`src/rtl/reset_shutdown_sequence.sv`:
```
// rtl/reset_shutdown_sequence.sv - orderly reset-assertion (shutdown) sequencer
//
// Quiesces the processor with a req/ack handshake bounded by a timeout. It then
// asserts resets in reverse dependency order (processor, peripheral,
// interconnect), holds them, and on restart releases them in forward order.
// The reset outputs are OR'd externally with the power-on sequencer outputs.
//
// Ports:
//   clk              slowest sync clock
//   sync_reset       synchronous active-high reset
//   shutdown_req     start a shutdown sequence (sampled only in RUN)
//   restart          release resets again (sampled only in OFF)
//   quiesce_ack      processor has drained outstanding traffic
//   quiesce_req      request to processor to quiesce
//   processor_reset  active-high processor domain resets
//   periferal_reset  active-high peripheral domain resets
//   intercnct_reset  active-high interconnect domain resets
//   busy             sequencer is not in RUN
//   off              sequencer is parked in OFF
//   timeout_flag     sticky: last quiesce ended by timeout
//   done             one-cycle pulse on return to RUN
module reset_shutdown_sequence #(
    parameter int NO_INTERCNCT    = 1,
    parameter int NO_PERIFERAL    = 1,
    parameter int NO_PROCESSOR    = 1,
    parameter int QUIESCE_TIMEOUT = 256,
    parameter int STEP_CYCLES     = 32,
    parameter int HOLD_CYCLES     = 128
) (
    input  logic                    clk,
    input  logic                    sync_reset,
    input  logic                    shutdown_req,
    input  logic                    restart,
    input  logic                    quiesce_ack,
    output logic                    quiesce_req,
    output logic [NO_PROCESSOR-1:0] processor_reset,
    output logic [NO_PERIFERAL-1:0] periferal_reset,
    output logic [NO_INTERCNCT-1:0] intercnct_reset,
    output logic                    busy,
    output logic                    off,
    output logic                    timeout_flag,
    output logic                    done
);

    localparam int MAX_QS  = (QUIESCE_TIMEOUT > STEP_CYCLES) ? QUIESCE_TIMEOUT : STEP_CYCLES;
    localparam int MAX_CNT = (MAX_QS > HOLD_CYCLES) ? MAX_QS : HOLD_CYCLES;
    localparam int CW      = $clog2(MAX_CNT + 1);

    localparam logic [CW-1:0] QUIESCE_LAST = CW'(QUIESCE_TIMEOUT - 1);
    localparam logic [CW-1:0] STEP_LAST    = CW'(STEP_CYCLES - 1);
    localparam logic [CW-1:0] HOLD_LAST    = CW'(HOLD_CYCLES - 1);

    typedef enum logic [2:0] {
        RUN        = 3'd0,
        QUIESCE    = 3'd1,
        PROC_DOWN  = 3'd2,
        PERIF_DOWN = 3'd3,
        HOLD       = 3'd4,
        OFF        = 3'd5,
        ICN_UP     = 3'd6,
        PERIF_UP   = 3'd7
    } state_t;

    state_t        state;
    logic [CW-1:0] counter;

    always_ff @(posedge clk) begin
        if (sync_reset) begin
            state           <= RUN;
            counter         <= '0;
            quiesce_req     <= 1'b0;
            processor_reset <= '0;
            periferal_reset <= '0;
            intercnct_reset <= '0;
            timeout_flag    <= 1'b0;
            done            <= 1'b0;
        end else begin
            done <= 1'b0;
            case (state)
                RUN: begin
                    if (shutdown_req) begin
                        state        <= QUIESCE;
                        counter      <= '0;
                        quiesce_req  <= 1'b1;
                        timeout_flag <= 1'b0;
                    end
                end
                QUIESCE: begin
                    // ack wins over a coinciding timeout, leaving timeout_flag clear
                    if (quiesce_ack || counter == QUIESCE_LAST) begin
                        if (!quiesce_ack) begin
                            timeout_flag <= 1'b1;
                        end
                        state           <= PROC_DOWN;
                        counter         <= '0;
                        quiesce_req     <= 1'b0;
                        processor_reset <= '1;
                    end else begin
                        counter <= counter + 1'b1;
                    end
                end
                PROC_DOWN: begin
                    if (counter == STEP_LAST) begin
                        state           <= PERIF_DOWN;
                        counter         <= '0;
                        periferal_reset <= '1;
                    end else begin
                        counter <= counter + 1'b1;
                    end
                end
                PERIF_DOWN: begin
                    if (counter == STEP_LAST) begin
                        state           <= HOLD;
                        counter         <= '0;
                        intercnct_reset <= '1;
                    end else begin
                        counter <= counter + 1'b1;
                    end
                end
                HOLD: begin
                    if (counter == HOLD_LAST) begin
                        state   <= OFF;
                        counter <= '0;
                    end else begin
                        counter <= counter + 1'b1;
                    end
                end
                OFF: begin
                    processor_reset <= '1;
                    periferal_reset <= '1;
                    if (restart) begin
                        state           <= ICN_UP;
                        counter         <= '0;
                        intercnct_reset <= '0;
                    end else begin
                        intercnct_reset <= '1;
                    end
                end
                ICN_UP: begin
                    if (counter == STEP_LAST) begin
                        state           <= PERIF_UP;
                        counter         <= '0;
                        periferal_reset <= '0;
                    end else begin
                        counter <= counter + 1'b1;
                    end
                end
                PERIF_UP: begin
                    if (counter == STEP_LAST) begin
                        state           <= RUN;
                        counter         <= '0;
                        processor_reset <= '0;
                        done            <= 1'b1;
                    end else begin
                        counter <= counter + 1'b1;
                    end
                end
                default: begin
                    state   <= RUN;
                    counter <= '0;
                end
            endcase
        end
    end

    assign busy = (state != RUN);
    assign off  = (state == OFF);

endmodule

```
`config.mk`:
```
export PLATFORM = ihp-sg13g2
export DESIGN_NAME = reset_shutdown_sequence
export DESIGN_NICKNAME = d
export VERILOG_FILES = /design/src/rtl/reset_shutdown_sequence.sv
export SDC_FILE = /design/constraint.sdc
export NUM_CORES = 1
export LEC_CHECK = 0
export BUFFER_PORTS_ARGS = -buffer_cell sg13g2_buf_2
export CAP_MARGIN = 0
export CELL_PAD_IN_SITES_DETAIL_PLACEMENT = 1
export CELL_PAD_IN_SITES_GLOBAL_PLACEMENT = 1
export CORE_MARGIN = 25
export CORE_UTILIZATION = 41
export CTS_CLUSTER_SIZE = 7
export DETAILED_ROUTE_END_ITERATION = 10
export PLACE_DENSITY_LB_ADDON = 0.1
export SLEW_MARGIN = 20
export SYNTH_ARGS = -nofsm -noshare
export SYNTH_HDL_FRONTEND = slang
export SYNTH_SLANG_ARGS = --single-unit
```
`constraint.sdc`:
```
create_clock -name clk -period 1.11 [get_ports clk]
set_input_delay 0 -clock clk [delete_from_list [all_inputs] [get_ports clk]]
set_output_delay 0 -clock clk [all_outputs]
set_load 0.005 [all_outputs]
```
==> Yosys cells after proc, flatten, opt, wreduce, memory -nomap -nowiden <==
Index checks and enable logic that the tools add are counted.
{ "classes": {"n_addsub": 1, "n_eq_ne": 19, "n_mux": 30, "bitwise_logic": 1, "n_reduce_logical": 16} }
{ "op_table": {"columns": ["cell", "n"], "rows": [
  ["two-way mux 9 bit", 5],
  ["case mux 9 bit (5 select lines)", 1],
  ["two-way mux 3 bit", 8],
  ["case mux 3 bit (8 select lines)", 1],
  ["inequality test 2 bit (second input constant)", 9],
  ["== test 3 bit (second input constant)", 4],
  ["two-way mux 1 bit", 10],
  ["adder 9 x 1 -> 9 bit (second input constant)", 1],
  ["== test 9 x 5 -> 1 bit (second input constant)", 1],
  ["== test 9 x 7 -> 1 bit (second input constant)", 1],
  ["== test 9 x 8 -> 1 bit (second input constant)", 1],
  ["AND reduction 3 bit", 3],
  ["nonzero test 3 bit", 3],
  ["AND reduction 8 bit", 1],
  ["== test 3 x 2 -> 1 bit (second input constant)", 2],
  ["case mux 1 bit (2 select lines)", 3],
  ["case mux 1 bit (3 select lines)", 2],
  ["AND reduction 2 bit", 2],
  ["AND reduction 4 bit", 1],
  ["nonzero test 2 bit", 2],
  ["OR reduction 4 bit", 1],
  ["== test 3 x 1 -> 1 bit (second input constant)", 1],
  ["zero test 3 bit", 1],
  ["OR reduction 2 bit", 1],
  ["other kinds (2)", 2]
]} }
{ "word_totals": {"reg_bits": 18, "input_bits": 5, "out_inout_bits": 8, "elab_cells": 75} }

==> Depth between registers and ports, before layout <==
Gate-level depths: netlist of run 1.
{ "depth": {"depth_word": 4, "depth_mapped": 6, "depth_no_buf": 5} }

==> Least setup slack after synthesis of run 1 <==
Ideal clock, no wire load.
{ "synth_timing": {"path_kind": "reg2reg", "start": "register counter[3]", "end": "register state[1]", "setup_ns": 0.126, "t_arrival_ns": 1.068, "required_ns": 0.984, "slack_ns": -0.084, "stages_incl_launch_ff": 6, "n_path_buf": 0, "period_less_slack_ns": 1.194, "cell_sequence": "dfrbpq_1 nand4_1 nor4_2 a221oi_1 or4_1 a21oi_1"} }
{ "synth_between": {"elab_chain_cells": 4, "word_cells_on_any_way": 11, "cone_classes": "9 x eq/ne; 2 x reduce/logical"} }
{ "synth_rtl": {"columns": ["element", "line_no", "rtl"], "rows": [
  ["from (decl)", "65", "logic [CW-1:0] counter;"],
  ["from (signal assigned)", "99", "counter <= counter + 1'b1;"],
  ["from (signal assigned)", "108", "counter <= counter + 1'b1;"],
  ["from (signal assigned)", "117", "counter <= counter + 1'b1;"],
  ["== test 9 x 8 -> 1 bit", "90", "if (quiesce_ack || counter == QUIESCE_LAST) begin"],
  ["logical OR 1 bit", "90", null],
  ["inequality test 2 bit (no source line)", null, null],
  ["AND reduction 8 bit (no source line) *", null, null],
  ["to (signal assigned)", "94", "state <= PROC_DOWN;"],
  ["to (signal assigned)", "104", "state <= PERIF_DOWN;"],
  ["to (signal assigned)", "113", "state <= HOLD;"],
  ["to (decl)", "64", "state_t state;"]
]} }
Mark *: on every way between the ends. The rest lies on a longest branch, timed or not.
A chain may end at the register's enable or synchronous reset.

==> Final worst setup path of run 1 <==
{ "layout_timing": {"start": "register counter[1]", "end": "register state[1]"} }
The elaborated chain is that of the path after synthesis.

==> results.yml, run 1 <==
layout:
  num_antenna_cells: 0
  drive_gt1_share_pct: 27.75
  area_delta_synth_final_pct: 44.35
  fin_nets: 213
timing:
  tightest_slew_ns: 0.2516
  skew_ns: 0.02107
  drv_slew: 0
  slew-limit-headroom_pct: 89.97
  min_period_ns: 1.245
  hold_ws_ns: 0.06011
  min_period_over_period_pct: 112.2
  fmax_mhz: 803.0
  fin_tns_setup_ns: -0.7553
  drv_fanout: 0
  setup_viol: 13
  fin_ws_ns: -0.1353
  hold_viol: 0
  rsz0062_at_grt: "true"
drt:
  wirelength_mm: 5.058
  viasPerCell: 5.483
  routedWlPerCell_um: 24.20
  drc: 0
  drtAntennaViolNets: 0
  vias: 1146
  drt_iter0_markers: 105
  drtPass1Iterations: 4
clock_network:
  clk_pin_slew_ns: 0.08
  cts_tree: "built"
  cts.sinks: 18
  cts.htree.levels: 2
  ctsLongestPathBuffers: 2
  cts_root_buf: "buf_2"
  cts_inserted_buffers: 5
  clock_latency_ns: 0.21
synthesis:
  ys_ff_latch: 18
  synthTopCellsByArea: "dfrbpq_1 47%, nor2_1 6.1%, nand2_1 5.0%, o21ai_1 4.3%, xor2_1 3.8%"
  syn_area_um2: 1894
  synth_warnings: 1
  syn_inst: 125
  synthFlopType: "dfrbpq_1"
  synth_top_area_cell: "dfrbpq_1"
  yosys.cell_count.top_type: "dfrbpq_1"
  synth_common_cells: "18 x dfrbpq_1, 16 x nor2_1, 13 x nand2_1"
  syn_avg_cell_area_um2: 15.15
  synth_top_area_share_pct: 46.55
  ys_seq_area_share_pct: 46.55
  synth_cell_types: 28
die:
  pin_count: 13
  initial_utilization_pct: 43.87
  taps: 0
  fp.coreArea_um2: 4318
  rows: 17
  design.die.area_um2: 13920
  die_h_um: 118.0
  die_w_um: 118.0
critical_path:
  required_ns: 1.20
  criticalPathCategory: "flip-flop to flip-flop"
  worstReg2RegEnd: "state[1]$_SDFFE_PP0P_"
  reg2regPathDepth: 8
  crit_fanout: 3
  arrival_ns: 1.34
  r2r_start: "counter[1]$_SDFFE_PP0P_"
  startpoint_type: "flip-flop"
  crit_start: "counter[1]$_SDFFE_PP0P_"
  worstSetupEndpointType: "flip-flop"
  ff2ff_setup_slack_ns: -0.14
status:
  status: "finished with violations"
  violations: "setup timing"
pwr:
  p_leak_nw: 86.29
  cellPowerDensity_nw_per_um2: 718.6
  ir_drop_mv: 4.587
global_route:
  grtUsageTotal_pct: 4.721
  grt-ovfl-total: 0
  grt_pass1_wl_mm: 7.207
  antenna_found_initial: 0
  grt_pass1_vias: 1172
  grt_start_max_net_pins: 8
place:
  place_congestion: 0.4881
  numPortBuffers: 12
  post-dp-hpwl_mm: 3.162
worst_hold_path:
  hold_depth: 3
  holdPathEnd: "counter[8]$_SDFFE_PP0P_"
  hold_class: "input port to flip-flop"
  hp-start: "sync_reset"
flow_run:
  drv_cap: 0
-- cell type report --
class | instances | area, µm²
flip-flops and latches | 18 | 892.7
clock inverters | 2 | 10.89
repair buffers | 65 | 571.5
clock buffers | 6 | 52.62
tie cells | 18 | 130.6
multi-input cells | 91 | 1027
fillers | 317 | 1584
inverters | 9 | 48.99
-- critical path, stage by stage (launching register included) --
cell and delay, ns:
dfrbpq_2 0.20, nand4_1 0.15, buf_2 0.12, buf_2 0.09, nor2_2 0.06, a221oi_1 0.14
buf_1 0.12, or4_1 0.20, a21oi_2 0.07
-- cell families (layout without fill, tap and decap cells) --
logic type	after synthesis	after routing	synth area share, %
other cells	1	18	0.3831
buf+inv	15	82	4.885
flops	18	18	46.55
xor+xnor	8	8	6.130
simple gates	60	60	28.93
compound gates	22	22	12.16
mux	1	1	0.9579
-- registers in the layout (all words and copies together) (netlist names) --
name             flops
counter              9
state                3
done                 1
intercnct_reset      1
periferal_reset      1
processor_reset      1
quiesce_req          1
timeout_flag         1
-- repair_timing --
item	4_1_cts	5_1_grt
setup buffers	8	18
hold endpoints to repair	4	0
gates resized for setup	11	27
pin swaps	12	24
hold buffers	3	0
endpoints found under the setup margin	15	19
-- per-layer routing --
metal | track usage (%) | wire length [µm] | up-vias
Metal5 | 0 | 0 | -
Metal4 | 0 | 173 | 0
Metal2 | 11.88 | 2782 | 528
Metal3 | 7.504 | 2102 | 24
Metal1 | - | - | 594
-- stage by stage --
stage | power (mW) | cell area [µm²] | setup WS (ns) | cells | utilization (%)
floorplan | 1.296 | 2023 | -0.04773 | 142 | -
finish | 1.965 | 2734 | -0.1353 | 209 | 63.32
detailed placement | 1.488 | 2286 | -0.09174 | 175 | 52.94
global route | 2.086 | 2734 | -0.2254 | 209 | 63.32
global placement | 1.466 | 2286 | -0.04655 | 175 | 52.94
CTS | 1.823 | 2513 | -0.06910 | 193 | 58.19
-- cells in the final DEF, fill, tap and decap left out, types with 5 or more instances in the layout --
cell | Yosys | final
dfrbpq_1 | 18 | 12
o21ai_1 | 9 | 9
nor2_1 | 16 | 11
nand2_1 | 13 | 10
xor2_1 | 5 | 5
buf_1 | 6 | 39
buf_2 | 0 | 27
tiehi | 1 | 18
nor2_2 | 0 | 5
inv_1 | 9 | 11
dfrbpq_2 | 0 | 6
-- how the worst max path moves through the flow --
| stage | end | slack, ns | cells after the start |
|---|---|---|---|
| after floorplan | state[1]$_SDFFE_PP0P_ | -0.05 | 5 |
| after global placement | state[0]$_SDFFE_PP0P_ | -0.05 | 6 |
| after detailed placement | timeout_flag$_SDFFE_PP0P_ | -0.09 | 5 |
| after CTS | state[1]$_SDFFE_PP0P_ | -0.07 | 6 |
| after global routing | state[1]$_SDFFE_PP0P_ | -0.23 | 8 |
| final | state[1]$_SDFFE_PP0P_ | -0.14 | 8 |
-- where the power goes --
part	switching, mW	internal [mW]
logic	0.377	0.315
clock network	0.161	0.105
registers	0.0346	0.971
total	0.573	1.39
(Power assumes the default switching activity.)
==> run 2, diff against run 1 <==
--- a/config.mk
+++ b/config.mk
@@ -13,7 +13,7 @@
 export CORE_UTILIZATION = 41
 export CTS_CLUSTER_SIZE = 7
 export DETAILED_ROUTE_END_ITERATION = 10
-export PLACE_DENSITY_LB_ADDON = 0.1
+export PLACE_DENSITY = 0.79
 export SLEW_MARGIN = 20
 export SYNTH_ARGS = -nofsm -noshare
 export SYNTH_HDL_FRONTEND = slang
==> constraint.sdc (replaced) <==
create_clock -name clk -period 1.1 [get_ports clk]
set_input_delay 0 -clock clk [delete_from_list [all_inputs] [get_ports clk]]
set_output_delay 0 -clock clk [all_outputs]
set_load 0.005 [all_outputs]
==> run 2 against run 1 <==
- the flow still finishes with violations (setup timing)
- hold slack lost 0.042 ns
- critical endpoint unchanged
- via count grew 8.1%
- largest power group unchanged
- cell count shrank 2.9%
==> results.yml, run 2 (synthesized netlist as in run 1, its figures left out) <==
clock_network:
  cts_inserted_buffers: 5
  cts_tree: "built"
  cts.sinks: 18
  ctsLongestPathBuffers: 2
  clk_pin_slew_ns: 0.07
  cts_root_buf: "buf_2"
  clock_latency_ns: 0.21
  cts.htree.levels: 2
timing:
  rsz0062_at_grt: "true"
  fin_ws_ns: -0.2373
  drv_slew: 0
  drv_fanout: 0
  hold_viol: 0
  setup_viol: 18
  fmax_mhz: 747.8
  slew-limit-headroom_pct: 87.75
  min_period_ns: 1.337
  min_period_over_period_pct: 121.6
  tightest_slew_ns: 0.3072
  skew_ns: 0.02004
global_route:
  grt_start_max_net_pins: 9
  grt_pass1_wl_mm: 8.013
  grt-ovfl-total: 0
  grtUsageTotal_pct: 5.174
  antenna_found_initial: 0
  grt_pass1_vias: 1225
die:
  pin_count: 13
  die_w_um: 118.0
  fp.coreArea_um2: 4318
  design.die.area_um2: 13920
  die_h_um: 118.0
  initial_utilization_pct: 43.87
  taps: 0
  rows: 17
drt:
  drc: 0
  viasPerCell: 6.103
  drtAntennaViolNets: 0
  drtPass1Iterations: 4
  drt_iter0_markers: 71
  vias: 1239
  routedWlPerCell_um: 28.58
  wirelength_mm: 5.802
critical_path:
  r2r_start: "counter[3]$_SDFFE_PP0P_"
  worstReg2RegEnd: "state[1]$_SDFFE_PP0P_"
  criticalPathCategory: "flip-flop to flip-flop"
  ff2ff_setup_slack_ns: -0.24
  worstSetupEndpointType: "flip-flop"
  arrival_ns: 1.42
  crit_fanout: 3
  crit_start: "counter[3]$_SDFFE_PP0P_"
  required_ns: 1.18
  startpoint_type: "flip-flop"
  reg2regPathDepth: 9
place:
  numPortBuffers: 12
  place_area_um2: 2259
  post-dp-hpwl_mm: 3.248
  place_congestion: 0.4737
flow_run:
  drv_cap: 0
worst_hold_path:
  holdPathEnd: "timeout_flag$_SDFFE_PP0P_"
  hold_depth: 2
  hold_class: "input port to flip-flop"
  hp-start: "shutdown_req"
pwr:
  ir_drop_mv: 6.255
  cellPowerDensity_nw_per_um2: 740.8
  p_leak_nw: 88.45
  total_power_mw: 1.966
layout:
  n_fill_cell: 322
  multi_input_area_um2: 1016
  seq_area_um2: 899.9
  final_cell_area_um2: 2654
  largest_reg_flops: 9
  regMostFlops: "counter"
  num_antenna_cells: 0
  final_util_pct: 61.47
  reg_top3: "counter (9), state (3)"
  drive_gt1_share_pct: 28.57
  layout_commonest_cell: "buf_1"
  area_delta_synth_final_pct: 40.13
  layout_common_cells: "38 x buf_1, 24 x buf_2, 18 x tiehi"
  fin_nets: 207
status:
  violations: "setup timing"
  status: "finished with violations"
run 2: changes by cell type in the layout (fill, tap and decap cells not counted), sizes merged:
cell / before / now
buf: 68 / 64
dlygate4sd3: 3 / 1
run 2: power by group:
part / internal, mW / total (mW) / switching [mW]
combinational: 0.269 / 0.671 / 0.402
sequential: 0.981 / 1.02 / 0.0429
clock: 0.106 / 0.271 / 0.165
run 2: layer usage:
metal	up-vias	track usage [%]	routed length, µm
Metal1	580	-	-
Metal2	600	14.33	3195
Metal3	59	6.965	2132
Metal4	0	0.3357	475
Metal5	-	0	0
run 2: worst max-delay path, stage by stage, from the launching register on:
cell and delay (ns):
dfrbpq_2 0.21, nand4_1 0.12, buf_2 0.12, buf_8 0.08
buf_1 0.06, nor2_1 0.09, a221oi_1 0.17, buf_1 0.14
o21ai_1 0.14, a21oi_1 0.09
run 2: through the flow:
step	setup slack [ns]	hold WS, ns	cells	TNS, ns
3_5_place_dp	-0.1153	0.2007	171	-1.254
3_3_place_gp	-0.04056	0.1912	171	-0.2354
5_1_grt	-0.3034	0.02563	203	-4.011
2_1_floorplan	-0.05655	0.06073	142	-0.2782
6_report	-0.2373	0.01798	203	-2.804
4_1_cts	-0.08944	0.02838	194	-0.3500
run 2: what timing repair did:
action	4_1_cts	5_1_grt
pin swaps	11	18
setup buffers	14	9
hold endpoints to repair	2	0
gates resized for setup	16	18
hold buffers	1	0
endpoints found under the setup margin	17	19
run 2: worst max-delay path by stage:
stage / end
floorplan: state[1]$_SDFFE_PP0P_
CTS: periferal_reset$_SDFFE_PP0P_
finish: state[1]$_SDFFE_PP0P_
global route: counter[5]$_SDFFE_PP0P_
global placement: counter[1]$_SDFFE_PP0P_
detailed placement: state[0]$_SDFFE_PP0P_
run 2: final cells by class:
type | count | area share, %
Clock buffer | 6 | 1.982
Clock inverter | 2 | 0.4101
Inverter | 9 | 1.846
Multi-Input combinational cell | 91 | 38.28
Sequential cell | 18 | 33.90
Tie cell | 18 | 4.921
Timing Repair Buffer | 59 | 18.66
==> run 3, diff against run 2 <==
--- a/config.mk
+++ b/config.mk
@@ -10,10 +10,10 @@
 export CELL_PAD_IN_SITES_DETAIL_PLACEMENT = 1
 export CELL_PAD_IN_SITES_GLOBAL_PLACEMENT = 1
 export CORE_MARGIN = 25
-export CORE_UTILIZATION = 41
+export CORE_UTILIZATION = 45
 export CTS_CLUSTER_SIZE = 7
 export DETAILED_ROUTE_END_ITERATION = 10
-export PLACE_DENSITY = 0.79
+export PLACE_DENSITY = 0.83
 export SLEW_MARGIN = 20
 export SYNTH_ARGS = -nofsm -noshare
 export SYNTH_HDL_FRONTEND = slang
==> constraint.sdc (replaced) <==
create_clock -name clk -period 1.4 [get_ports clk]
set_input_delay 0 -clock clk [delete_from_list [all_inputs] [get_ports clk]]
set_output_delay 0 -clock clk [all_outputs]
set_load 0.005 [all_outputs]
==> run 3 against run 2 <==
- the flow now finishes without violations
- sequential share of layout area increased by 5.0 points
- global-route usage shrank 0.70 points
- cell area down 15%
- clock skew decreased by 0.015 ns
- utilization is 3.2 points lower
- total power fell by 32%
- largest power group unchanged
==> results.yml, run 3 (synthesized netlist as in run 1, its figures left out) <==
status:
  status: "completed"
timing:
  min_period_over_period_pct: 93.80
  drv_fanout: 0
  fmax_mhz: 761.5
  slew-limit-headroom_pct: 91.69
  min_period_ns: 1.313
  fin_tns_setup_ns: 0
  hold_viol: 0
  setup_viol: 0
  drv_slew: 0
  skew_ns: 0.004640
  hold_ws_ns: 0.03201
  tightest_slew_ns: 0.2084
clock_network:
  cts.sinks: 18
  cts_inserted_buffers: 5
  cts_tree: "built"
  clk_pin_slew_ns: 0.06
  cts.htree.levels: 2
  cts_root_buf: "buf_2"
  ctsLongestPathBuffers: 2
  clock_latency_ns: 0.19
die:
  design.die.area_um2: 13200
  die_w_um: 114.9
  die_h_um: 114.9
  initial_utilization_pct: 48.69
  taps: 0
  rows: 16
  pin_count: 13
  fp.coreArea_um2: 3890
critical_path:
  criticalPathCategory: "flip-flop to flip-flop"
  required_ns: 1.45
  crit_fanout: 5
  startpoint_type: "flip-flop"
  arrival_ns: 1.37
  worstSetupEndpointType: "flip-flop"
global_route:
  antenna_found_initial: 0
  grt-ovfl-total: 0
  grtUsageTotal_pct: 4.477
  grt_pass1_wl_mm: 6.206
  grt_start_max_net_pins: 9
  grt_pass1_vias: 1001
drt:
  vias: 965
  drtPass1Iterations: 4
  drt_iter0_markers: 39
  drc: 0
  drtAntennaViolNets: 0
  wirelength_mm: 3.916
  viasPerCell: 5.710
  routedWlPerCell_um: 23.17
layout:
  largest_reg_flops: 9
  final_util_pct: 58.26
  layout_common_cells: "20 x buf_2, 18 x dfrbpq_1, 18 x tiehi"
  num_antenna_cells: 0
  layout_commonest_cell: "buf_2"
  fin_nets: 174
  drive_gt1_share_pct: 13.02
  multi_input_area_um2: 923.5
  area_delta_synth_final_pct: 19.64
  n_fill_cell: 284
  seq_area_um2: 881.8
  reg_top3: "counter (9), state (3)"
  regMostFlops: "counter"
pwr:
  cellPowerDensity_nw_per_um2: 591.2
  p_leak_nw: 90.72
  ir_drop_mv: 4.186
place:
  numPortBuffers: 12
  post-dp-hpwl_mm: 2.873
  place_congestion: 0.4459
worst_hold_path:
  hold_class: "input port to flip-flop"
flow_run:
  drv_cap: 0
[run 3: area by class of cell]
cell class / instances / area share [%]
clock buffer: 5 / 2.002
timing repair buffer: 26 / 9.928
clock inverter: 2 / 0.4804
inverter: 9 / 2.162
sequential: 18 / 38.91
multi-input combinational: 91 / 40.75
tie: 18 / 5.765
[run 3: timing repair]
item	CTS	global route
hold buffers	1	0
pin swaps	0	1
resized for setup	0	1
setup buffers	2	2
setup endpoints to repair	2	5
hold endpoints to repair	6	0
[run 3: routing by layer]
layer	GRT usage, %	vias to the layer above	wire length [µm]
Metal5	0	-	0
Metal1	-	510	-
Metal4	0.6980	0	177
Metal2	11.90	430	2248
Metal3	6.104	25	1490
[run 3: final timing paths]
check,start,to,slack [ns],depth (start not counted)
setup / recovery,counter[1]$_SDFFE_PP0P_,state[0]$_SDFFE_PP0P_,0.09,8
hold / removal,shutdown_req,timeout_flag$_SDFFE_PP0P_,0.03,2
setup reg to reg,counter[1]$_SDFFE_PP0P_,state[0]$_SDFFE_PP0P_,0.09,8
hold reg to reg,processor_reset$_SDFFE_PP0P_,processor_reset$_SDFFE_PP0P_,0.33,2
[run 3: metrics by stage]
stage	setup slack [ns]	std cells	total power, mW	instance area (µm²)
after detailed placement	0.06137	157	1.143	2150
after CTS	0.02984	167	1.336	2237
final	0.08683	169	1.340	2266
after global placement	0.1114	157	1.127	2150
after global routing	-0.0002749	169	1.419	2266
after floorplan	0.2059	142	1.027	2018
[run 3: power by group]
| part | switching (mW) | internal, mW |
|---|---|---|
| sequential | 0.0367 | 0.767 |
| clock | 0.114 | 0.0752 |
| combinational | 0.212 | 0.134 |
| total | 0.363 | 0.977 |
[run 3: worst max-delay path, cell delays in order (launching register included)]
cell      delay, ns
dfrbpq_1       0.24
nand4_1        0.12
buf_2          0.12
buf_1          0.09
buf_1          0.07
nor4_1         0.15
o21ai_1        0.12
or3_1          0.15
a21oi_1        0.10
